[config.mk]
export PLATFORM = ihp-sg13g2
export DESIGN_NAME = rr_mux41_arbiter
export DESIGN_NICKNAME = d
export VERILOG_FILES = /design/src/rtl/rr_mux41_arbiter.sv
export SDC_FILE = /design/constraint.sdc
export NUM_CORES = 1
export LEC_CHECK = 0
export BUFFER_PORTS_ARGS = -buffer_cell sg13g2_buf_2
export CAP_MARGIN = 30
export CORE_AREA = 18 18 81 84
export DETAILED_ROUTE_END_ITERATION = 16
export DIE_AREA = 0 0 99 102
export PLACE_DENSITY = 0.6
export SYNTH_ARGS = -nofsm -noshare
export SYNTH_HDL_FRONTEND = slang
export SYNTH_SLANG_ARGS = --single-unit
[constraint.sdc]
create_clock -name clk -period 1.42 [get_ports clk]
set_clock_uncertainty 0.1 [all_clocks]
set_input_delay 0.071 -clock clk [delete_from_list [all_inputs] [get_ports clk]]
set_output_delay 0.071 -clock clk [all_outputs]
set_load 0.01 [all_outputs]
[src/rtl/rr_mux41_arbiter.sv]
// Round-robin arbiter for four requesters sharing one 4:1 mux datapath.
// Each grant drives a valid/ready output channel and lasts at most MAX_BEATS transfers.
module rr_mux41_arbiter #(
    parameter int WIDTH     = 8,
    parameter int MAX_BEATS = 4
) (
    input  logic             clk,
    input  logic             rst,
    input  logic [3:0]       req,
    input  logic [WIDTH-1:0] data0,
    input  logic [WIDTH-1:0] data1,
    input  logic [WIDTH-1:0] data2,
    input  logic [WIDTH-1:0] data3,
    input  logic             out_ready,
    output logic [3:0]       gnt,
    output logic [1:0]       sel,
    output logic             out_valid,
    output logic [WIDTH-1:0] out_data,
    output logic             busy
);

    localparam int CW = $clog2(MAX_BEATS + 1);

    typedef enum logic {
        IDLE = 1'b0,
        BUSY = 1'b1
    } state_t;

    state_t        r_state;
    state_t        w_nextState;
    logic [1:0]    r_sel;
    logic [1:0]    w_nextSel;
    logic [1:0]    r_last;
    logic [1:0]    w_nextLast;
    logic [CW-1:0] r_count;
    logic [CW-1:0] w_nextCount;
    logic          w_found;
    logic [1:0]    w_winner;
    logic [1:0]    w_idx;
    logic          w_xfer;
    logic          w_lastBeat;

    // Priority scan starts just after the last granted requester and ends on it.
    always_comb begin
        w_found  = 1'b0;
        w_winner = r_last;
        w_idx    = 2'd0;
        for (int k = 1; k <= 4; k++) begin
            w_idx = r_last + 2'(k);
            if (!w_found && req[w_idx]) begin
                w_found  = 1'b1;
                w_winner = w_idx;
            end
        end
    end

    always_ff @(posedge clk or posedge rst) begin
        if (rst) begin
            r_state <= IDLE;
            r_sel   <= 2'd0;
            r_last  <= 2'd3;
            r_count <= '0;
        end else begin
            r_state <= w_nextState;
            r_sel   <= w_nextSel;
            r_last  <= w_nextLast;
            r_count <= w_nextCount;
        end
    end

    always_comb begin
        busy      = (r_state == BUSY);
        sel       = r_sel;
        gnt       = 4'b0000;
        out_valid = 1'b0;
        if (busy) begin
            gnt       = 4'b0001 << r_sel;
            out_valid = req[r_sel];
        end
    end

    // The mux follows the registered select in every state, so IDLE shows the last grant's data.
    always_comb begin
        out_data = data0;
        case (r_sel)
            2'd0: out_data = data0;
            2'd1: out_data = data1;
            2'd2: out_data = data2;
            2'd3: out_data = data3;
            default: out_data = data0;
        endcase
    end

    assign w_xfer     = out_valid & out_ready;
    assign w_lastBeat = w_xfer && (r_count == CW'(MAX_BEATS - 1));

    always_comb begin
        w_nextState = r_state;
        w_nextSel   = r_sel;
        w_nextLast  = r_last;
        w_nextCount = r_count;
        if (r_state == IDLE) begin
            if (w_found) begin
                w_nextState = BUSY;
                w_nextSel   = w_winner;
                w_nextCount = '0;
            end
        end else begin
            // A withdrawal on the final beat still counts that beat; either way the grant ends.
            if (!req[r_sel] || w_lastBeat) begin
                w_nextState = IDLE;
                w_nextLast  = r_sel;
                w_nextCount = '0;
            end else if (w_xfer) begin
                w_nextCount = r_count + CW'(1);
            end
        end
    end

endmodule

==> results.txt, run 1 <==
Crit path from: sel[1]$_DFFE_PP0P_
YS warnings: 1
CTS root buf: buf_2
Pwr/cell area: 808.2 mW/mm2
Sequential area share after synthesis: 29.84%
Hold Worst Slack: 0.06309 ns
Register area: 391.9 um2
Die area: 0.01010 mm2
Bufs on Longest Clock Path: 2
Clock Latency Late Sink: 0.15 ns
Clock slew at reported path FFs: 0.05 ns
RD Place Congestion: 0.4617
Fill cell total of the finished layout: 254
Critical Path RT: 1.25 ns
P_int: 0.9633 mW
Worst R2R End: r_count[0]$_DFFE_PP0P_
Clock share of power: 6.1%
First-pass DRT Iterations: 4
Synthesis-to-finish area growth: 37.98%
Routed wl Metal3: 2088 um
Share of layout cells above drive strength 1: 42.34%
Num CTS Buffers: 3
Final ANT Viol Nets: 0
Overall power: 1.465 mW
Tapcell Cnt: 0
Initial DRC count: 45
Sw frac: 34.24%
Dpl hpwl: 3368 um
Combinational Power Share: 60.3%
Setup TNS: 0 ns
Max Fanout on Critical Path: 7
Final WL: 3801 um
Switching pwr: 0.5016 mW
Post-Syn Area: 0.001314 mm2
Port Buffers: 54
Largest net degree at the start of global routing: 9
Initial cell density of the core: 32.76%
Most frequent cells in the layout: buf_2 (58), nor2_1 (8), mux4_1 (8), dfrbpq_1 (8), inv_1 (7)
Most common cell after layout, fill and taps aside: buf_2
Nets: 178
First-pass GRT wire length: 5616 um
Area of the multi-input gates: 834.6 um2
Final worst path period need: 1.197 ns
Max frequency: 0.8354 GHz
Top-Level Pins: 55
Postcts setup bufs: 0
RSZ-0062 raised after global routing: false
Final Slew Violations: 0
H-tree depth: 1
Chip height: 102 um
Vias per std cell: 5.839
Leak Pwr: 146.9 nW
GR Util All Layers: 5.079%
HP Class: input pin to flop
Worst setup SP type: flop
Final period util: 84.29%
Placed Cells incl. Taps: 134
Crit path DAT: 1.03 ns
Via count: 800
Routed wire per std cell: 27.74 um
Antenna fix cells: 0
Worst flop-to-flop path startpoint: sel[1]$_DFFE_PP0P_
Floorplan core area: 0.004010 mm2
Max-Cap Viols: 0
Die width: 99 um
Setup-failing EPs final: 0
WL Metal2: 1633 um
CP Class: flop to output pin
Final hold viol count: 0
Reg2Reg Setup Slack: 0.26 ns
Syn_nets: 119
Routed wl Metal4: 79 um
CP Capture Type: output pin
Depth of the most critical reg-to-reg path: 4
Seq pwr share: 33.6%
FP Rows: 17
# DRC: 0
Finished Core Util: 45.20%
Max-fanout violation count: 0
Maximum vdd drop: 0.005130 V
Worst slew pin tran: 0.2872 ns
GRT Residual Overflow: 0
Initial antenna violation count: 0
Rel. slew slack: 88.55%
Non-filler cells, final: 137
CTS tree: built
Mapped Cells: 80
CP endpoint: out_valid
Outcome: complete, no violations
Mean Syn Cell Area: 16.42 um2
Vias in the first global route: 838
Flops & latches, synth: 8
CTS Sinks: 8
Yosys cell types: 24
-- how the worst min path moves through the flow --
stage,endpoint,startpoint,cells after the start
after floorplan,r_count[0]$_DFFE_PP0P_,out_ready,3
after global placement,r_count[2]$_DFFE_PP0P_,r_count[2]$_DFFE_PP0P_,1
after detailed placement,r_count[2]$_DFFE_PP0P_,r_count[2]$_DFFE_PP0P_,1
after CTS,r_count[0]$_DFFE_PP0P_,out_ready,4
after global routing,r_count[0]$_DFFE_PP0P_,out_ready,4
final,r_count[0]$_DFFE_PP0P_,out_ready,4
-- per-layer routing --
layer / GRT usage (%) / share of wire [%]
Metal2: 11.10 / 43
Metal3: 9.067 / 55
Metal4: 0.3291 / 2.1
Metal5: 0 / 0
-- what timing repair did --
action | in CTS | in global routing
endpoints found under the hold margin | 0 | 0
endpoints found under the setup margin | 0 | 6
resized for setup | 0 | 1
hold buffers | 0 | 0
-- critical path, cell delays in order (launching register included) --
cell and delay, ns:
dfrbpq_1 0.25, mux2_1 0.20, a22oi_1 0.25, inv_1 0.07, buf_2 0.10
-- Yosys cell counts --
cell type / number / area share [%]
a21o_1: 2 / 1.9
buf_1: 1 / 0.55
a21oi_1: 5 / 3.5
or2_1: 2 / 1.4
buf_8: 1 / 1.8
nand4_1: 1 / 0.83
and2_1: 5 / 3.5
nor4_1: 1 / 0.83
dfrbpq_1: 8 / 30
mux4_1: 8 / 23
buf_2: 2 / 1.4
inv_1: 7 / 2.9
mux2_1: 4 / 5.5
nand3_1: 1 / 0.69
nand3b_1: 2 / 1.9
nor3_1: 5 / 3.5
a22oi_1: 1 / 0.83
a221oi_1: 1 / 1.1
and3_1: 1 / 0.97
nor2b_1: 4 / 2.8
nor2_1: 8 / 4.4
o21ai_1: 6 / 4.1
nand2b_1: 3 / 2.1
nand2_1: 1 / 0.55
-- registers in the layout, summed over array words and instances (netlist names) --
register  count
r_count       3
r_last        2
sel           2
busy          1
-- power groups by stage --
stage               clock network (mW)  logic (mW)  registers (mW)
finish                          0.0897       0.883           0.492
detailed placement                   0       0.880           0.497
floorplan                            0       0.625           0.482
CTS                             0.0890       0.888           0.492
global route                    0.0971       0.958           0.506
global placement                     0       0.870           0.493
-- per-stage QoR --
stage / cell area, um2 / setup slack, ns
finish: 1813 / 0.2230
floorplan: 1314 / 0.3842
global placement: 1784 / 0.2743
global route: 1813 / 0.1321
detailed placement: 1784 / 0.2515
CTS: 1811 / 0.07021
-- logic make-up (layout without fill, tap and decap cells) --
group	after synthesis	after routing	synth area share (%)
and+or+nand+nor	34	34	23.34
AOI/OAI and AO/OA	15	15	11.46
muxes	12	12	28.73
buffers and inverters	11	68	6.630
DFF	8	8	29.84
-- area by class of cell --
cell class	instances	share of cell area (%)
Clock buffer	3	1.501
Inverter	7	2.102
Multi-Input combinational cell	61	46.05
Sequential cell	8	21.62
Timing Repair Buffer	58	28.73
Power figures use the tool's default switching activity.
==> inputs of run 2 (changes only) <==
--- a/config.mk
+++ b/config.mk
@@ -5,12 +5,13 @@
 export SDC_FILE = /design/constraint.sdc
 export NUM_CORES = 1
 export LEC_CHECK = 0
+export ABC_AREA = 1
 export BUFFER_PORTS_ARGS = -buffer_cell sg13g2_buf_2
 export CAP_MARGIN = 30
 export CORE_AREA = 18 18 81 84
 export DETAILED_ROUTE_END_ITERATION = 16
 export DIE_AREA = 0 0 99 102
-export PLACE_DENSITY = 0.6
+export PLACE_DENSITY = 0.64
 export SYNTH_ARGS = -nofsm -noshare
 export SYNTH_HDL_FRONTEND = slang
 export SYNTH_SLANG_ARGS = --single-unit
==> constraint.sdc (replaced) <==
create_clock -name clk -period 1.2 [get_ports clk]
set_clock_uncertainty 0.1 [all_clocks]
set_input_delay 0.06 -clock clk [delete_from_list [all_inputs] [get_ports clk]]
set_output_delay 0.06 -clock clk [all_outputs]
set_load 0.01 [all_outputs]
==> run 2 against run 1 <==
Effect of this change:
- the run now ends with negative setup slack unresolved
- global-route usage up 0.52 points
- sequential share of layout area down 3.3 points
- non-clock buffer count up 24
- die area unchanged
- critical path depth up 6
- power up 55%
- synthesized cell count up 57%
- largest cell class unchanged
==> results.txt, run 2 <==
Most used routing layer: Metal2
Leading area contributor after synthesis: dfrbpq_1
FP Rows: 17
Setup-failing EPs final: 2
Most frequent cell after synthesis: nand2_1
Die width: 99 um
GR Util All Layers: 5.601%
Final Slew Violations: 0
Hold EP: r_count[0]$_DFFE_PP0P_
Largest cells by area after synthesis: dfrbpq_1 (27%), nand2_1 (22%), a22oi_1 (9.8%), nand3_1 (5.6%), nor2_1 (4.5%)
Setup WS pre-CTS: -0.09276 ns
Worst flop-to-flop path startpoint: r_last[0]$_DFFE_PP1P_
Vias in the first global route: 1050
Floorplan core area: 0.004010 mm2
Tapcell Cnt: 0
Worst slew pin tran: 0.2121 ns
Max reg flops: 3
Hold depth: 5
Share of layout cells above drive strength 1: 40.95%
Depth of the most critical reg-to-reg path: 10
Overall power: 2.274 mW
Via count: 1094
CP Capture Type: flop
Maximum vdd drop: 0.01221 V
Largest net degree at the start of global routing: 9
First-pass GRT wire length: 6328 um
Most used DFF post-synth: dfrbpq_1
Flops & latches, synth: 8
First-pass DRT Iterations: 4
Die area: 0.01010 mm2
Max Fanout on Critical Path: 7
YS warnings: 1
Worst setup SP type: flop
Top reg by flops: r_count
Most common cell after layout, fill and taps aside: buf_2
Critical Path RT: 1.14 ns
Reg2Reg Setup Slack: -0.006 ns
H-tree depth: 1
Nets: 251
Top-Level Pins: 55
Routed wire per std cell: 20.65 um
Num CTS Buffers: 3
Syn_nets: 165
Non-filler cells, final: 210
Max-Cap Viols: 0
Chip height: 102 um
Initial DRC count: 50
Mapped Cells: 126
Leak Pwr: 125.6 nW
Outcome: finished, violations left
CTS Sinks: 8
Most frequent cells in the layout: buf_2 (59), nand2_1 (38), buf_1 (25)
Post-DP Area: 0.002014 mm2
Final WL: 4336 um
HP Class: input pin to flop
Worst R2R End: r_count[2]$_DFFE_PP0P_
Metal4 usage: 0%
GRT Residual Overflow: 0
Crit path DAT: 1.14 ns
Vias per std cell: 5.210
Synth cell count leaders: nand2_1 (44), a22oi_1 (13), nand3_1 (9), nor2_1 (9), dfrbpq_1 (8)
CTS root buf: buf_2
Failing checks: negative setup slack
Port Buffers: 54
Rel. slew slack: 91.54%
Sequential area share after synthesis: 27.11%
Dpl hpwl: 3635 um
Top cell type's share of synthesized area: 27.11%
Finished Core Util: 53.89%
Metal3 Use GR: 10.14%
Final period util: 100.5%
Max-fanout violation count: 0
Clock slew at reported path FFs: 0.05 ns
Initial antenna violation count: 0
Max frequency: 0.8291 GHz
Final setup margin: -0.006075 ns
# DRC: 0
RSZ-0062 raised after global routing: true
Mean Syn Cell Area: 11.48 um2
Placed Cells incl. Taps: 196
Initial cell density of the core: 36.06%
RD Place Congestion: 0.4811
Clock Latency Late Sink: 0.15 ns
Post-Syn Area: 0.001446 mm2
Antenna fix cells: 0
Pwr/cell area: 1053 mW/mm2
Final ANT Viol Nets: 0
Synthesis-to-finish area growth: 49.44%
Yosys cell types: 19
Fill cell total of the finished layout: 257
Final worst path period need: 1.206 ns
CP Class: flop to flop
Metal2 global-route usage: 12.41%
Worst Min Path Start: out_ready
Bufs on Longest Clock Path: 2
Cell area after layout: 0.002161 mm2
CTS tree: built
Final hold viol count: 0
-- run 2: cell types whose count changed in the layout (fill, tap and decap cells not counted), sizes merged, moves of 5 or more --
cell   previous run  this run
nand2             1        48
nand3             1         9
mux4              8         0
buf              61        85
a22oi             1        13
inv               7        12
nor2              8        14
and2              5         0
-- run 2: metal layers --
metal   vias up  wire length [um]  share of wire, %
Metal5        -                 0                 0
Metal4        0                77               1.8
Metal3       28              2282                53
Metal2      473              1976                46
Metal1      593                 -                 -
-- run 2: cell type report --
type / instances / area, um2 / share of cell area, %
repair buffers: 82 / 704.0 / 32.58
inverters: 12 / 79.83 / 3.694
clock buffers: 3 / 27.22 / 1.259
multi-input cells: 105 / 954.4 / 44.16
flip-flops and latches: 8 / 395.5 / 18.30
-- run 2: worst max-delay path by stage --
stage,startpoint,endpoint,cells past startpoint
CTS,sel[1]$_DFFE_PP0P_,out_data[1],7
global placement,r_last[0]$_DFFE_PP1P_,r_count[1]$_DFFE_PP0P_,9
detailed placement,r_last[0]$_DFFE_PP1P_,r_count[2]$_DFFE_PP0P_,9
floorplan,sel[0]$_DFFE_PP0P_,r_count[0]$_DFFE_PP0P_,10
global route,r_last[0]$_DFFE_PP1P_,sel[1]$_DFFE_PP0P_,10
finish,r_last[0]$_DFFE_PP1P_,r_count[2]$_DFFE_PP0P_,10
-- run 2: power breakdown --
group | total [mW] | switching (mW) | internal (mW)
clock | 0.108 | 0.0581 | 0.0495
sequential | 0.615 | 0.0879 | 0.527
combinational | 1.55 | 0.865 | 0.686
-- run 2: cell families after synthesis --
family                    after synthesis  synth area share, %
AOI/OAI and AO/OA                      22                15.78
xor gates and xnor gates                4                4.016
buffers and inverters                  13                8.660
DFF                                     8                27.11
and+or+nand+nor                        79                44.43
-- run 2: critical path, stage by stage, from the launching register on --
cell,delay (ns)
dfrbpq_2,0.24
xor2_1,0.19
inv_2,0.07
nand2_2,0.04
nand2_2,0.06
a21oi_2,0.08
nand3_1,0.08
buf_4,0.10
nand2_2,0.05
nand2_2,0.06
nand2_2,0.03
-- run 2: what timing repair did --
action | 4_1_cts | 5_1_grt
hold buffers | 0 | 0
setup buffers | 4 | 7
resized for setup | 2 | 9
setup endpoints to repair | 5 | 15
pin swaps | 1 | 0
-- run 2: per-stage QoR --
step                      hold slack, ns  setup TNS, ns
after global placement            0.2027       -0.07329
after global routing              0.1967        -0.8087
after floorplan                   0.1129              0
final                             0.1672      -0.008808
after detailed placement          0.2049        -0.3167
after CTS                         0.1631              0
==> inputs of run 3 (changes only) <==
--- a/config.mk
+++ b/config.mk
@@ -8,10 +8,11 @@
 export ABC_AREA = 1
 export BUFFER_PORTS_ARGS = -buffer_cell sg13g2_buf_2
 export CAP_MARGIN = 30
-export CORE_AREA = 18 18 81 84
+export CELL_PAD_IN_SITES_DETAIL_PLACEMENT = 0
+export CELL_PAD_IN_SITES_GLOBAL_PLACEMENT = 2
+export CORE_UTILIZATION = 24
 export DETAILED_ROUTE_END_ITERATION = 16
-export DIE_AREA = 0 0 99 102
-export PLACE_DENSITY = 0.64
+export PLACE_DENSITY = 0.77
 export SYNTH_ARGS = -nofsm -noshare
 export SYNTH_HDL_FRONTEND = slang
 export SYNTH_SLANG_ARGS = --single-unit
==> constraint.sdc (replaced) <==
create_clock -name clk -period 1.2 [get_ports clk]
set_clock_uncertainty 0.1 [all_clocks]
set_input_delay 0.3 -clock clk [delete_from_list [all_inputs] [get_ports clk]]
set_output_delay 0.3 -clock clk [all_outputs]
set_load 0.01 [all_outputs]
==> run 3 against run 2 <==
Effect of this change:
- the run still ends with negative setup slack unresolved
- clock power grew 36%
- die area grew 26%
- hold slack gained 0.065 ns
- combinational power grew 18%
- power grew 15%
- sequential share of layout area shrank 1.8 points
- largest cell class unchanged
- cell area grew 11%
- core utilization shrank 13 points
- highest routed layer unchanged
- via count grew 4.3%
==> results.txt, run 3 (synthesized netlist as in run 2, its figures left out) <==
CTS root buf: buf_4
Tapcell Cnt: 0
Die area: 0.01268 mm2
Setup TNS: -0.5922 ns
Max frequency: 0.7785 GHz
Failing checks: negative setup slack
Final Slew Violations: 0
Leak Pwr: 225.3 nW
Routed wire per std cell: 21.05 um
Dpl hpwl: 3944 um
Most frequent cells in the layout: buf_2 (59), buf_1 (36), nand2_1 (33)
First-pass GRT wire length: 6753 um
Crit-path slowest cell: dfrbpq_2
Cell area after layout: 0.002406 mm2
RD Place Congestion: 0.4702
Floorplan core area: 0.005842 mm2
HP Class: flop to flop
Most frequent CP cell: buf_2
Max Fanout on Critical Path: 8
Top-Level Pins: 55
Worst slew pin tran: 0.2259 ns
Most common cell after layout, fill and taps aside: buf_2
Final worst path period need: 1.285 ns
Top reg by flops: r_count
Post-DP Area: 0.002092 mm2
Initial DRC count: 55
FP Rows: 20
# DRC: 0
Area of the multi-input gates: 994.3 um2
CTS Sinks: 8
Bufs on Longest Clock Path: 2
CP Capture Type: output pin
Pwr/cell area: 1083 mW/mm2
Largest net degree at the start of global routing: 9
Final WL: 4779 um
Critical Path RT: 0.80 ns
Clock Latency Late Sink: 0.16 ns
Max reg flops: 3
Setup-failing EPs final: 15
Nets: 268
Vias per std cell: 5.026
Die width: 112.6 um
Antenna fix cells: 0
Port Buffers: 54
CTS tree: built
Crit path DAT: 0.88 ns
Initial antenna violation count: 0
Final setup margin: -0.08460 ns
CP peak stage delay: 0.21 ns
Via count: 1141
Finished Core Util: 41.18%
Register area: 397.4 um2
Max-fanout violation count: 0
Synthesis-to-finish area growth: 66.37%
Final hold viol count: 0
Maximum vdd drop: 0.01241 V
Worst setup SP type: flop
Rel. slew slack: 90.99%
Share of layout cells above drive strength 1: 46.26%
Chip height: 112.6 um
First-pass DRT Iterations: 4
Final ANT Viol Nets: 0
Clock slew at reported path FFs: 0.03 ns
Fill cell total of the finished layout: 397
Max-Cap Viols: 0
Critical-path cell list: buf_2, nor2_2, buf_4, a22oi_1, nand2_1, buf_2
Final period util: 107.0%
Outcome: finished, violations left
CP Class: flop to output pin
Vias in the first global route: 1076
Num CTS Buffers: 3
Initial cell density of the core: 24.75%
H-tree depth: 1
GR Util All Layers: 4.859%
Overall power: 2.606 mW
GRT Residual Overflow: 0
RSZ-0062 raised after global routing: true
[run 3: cell type report]
class                      instances  area share [%]
multi-input combinational        105           41.33
timing repair buffer              99           36.27
sequential                         8           16.52
inverter                          12           4.072
clock buffer                       3           1.810
[run 3: timing repair]
item | CTS | global route
hold buffers | 0 | 0
setup endpoints to repair | 15 | 18
resized for setup | 19 | 17
pin swaps | 7 | 10
setup buffers | 10 | 8
[run 3: metal layers]
metal	wire, um	vias to the layer above	part of all wire (%)	track usage (%)
Metal2	2637	494	55	12.87
Metal5	0	-	0	0
Metal3	2092	18	44	7.252
Metal4	48	0	1.0	0
Metal1	-	629	-	-
[run 3: final timing paths]
kind	startpoint	endpoint	slack, ns	cells past startpoint
max	sel[1]$_DFFE_PP0P_	out_data[2]	-0.08	6
max reg2reg	sel[1]$_DFFE_PP0P_	r_last[1]$_DFFE_PP1P_	-0.03	10
min in group asynchronous	rst	r_count[0]$_DFFE_PP0P_	0.43	2
min reg2reg	r_count[2]$_DFFE_PP0P_	r_count[2]$_DFFE_PP0P_	0.23	2
max in group asynchronous	rst	sel[1]$_DFFE_PP0P_	0.55	2
min	r_count[2]$_DFFE_PP0P_	r_count[2]$_DFFE_PP0P_	0.23	2
[run 3: through the flow]
stage | cells | hold slack [ns] | setup slack, ns
after CTS | 219 | 0.2234 | -0.08817
after floorplan | 126 | 0.1850 | 0.01561
after detailed placement | 206 | 0.2140 | -0.08888
after global routing | 227 | 0.2520 | -0.1306
final | 227 | 0.2322 | -0.08460
after global placement | 206 | 0.2026 | -0.05165
[run 3: critical path, delay by kind of cell, from the launching register on]
kind,cells,cell delay (ns)
and+or+nand+nor,2,0.13
buffers and inverters,3,0.31
DFF,1,0.21
AOI/OAI and AO/OA,1,0.09
[run 3: power breakdown]
group          switching, mW  internal, mW  total, mW
registers             0.0922         0.533      0.625
logic                  0.968         0.866       1.83
clock network         0.0560        0.0912      0.147
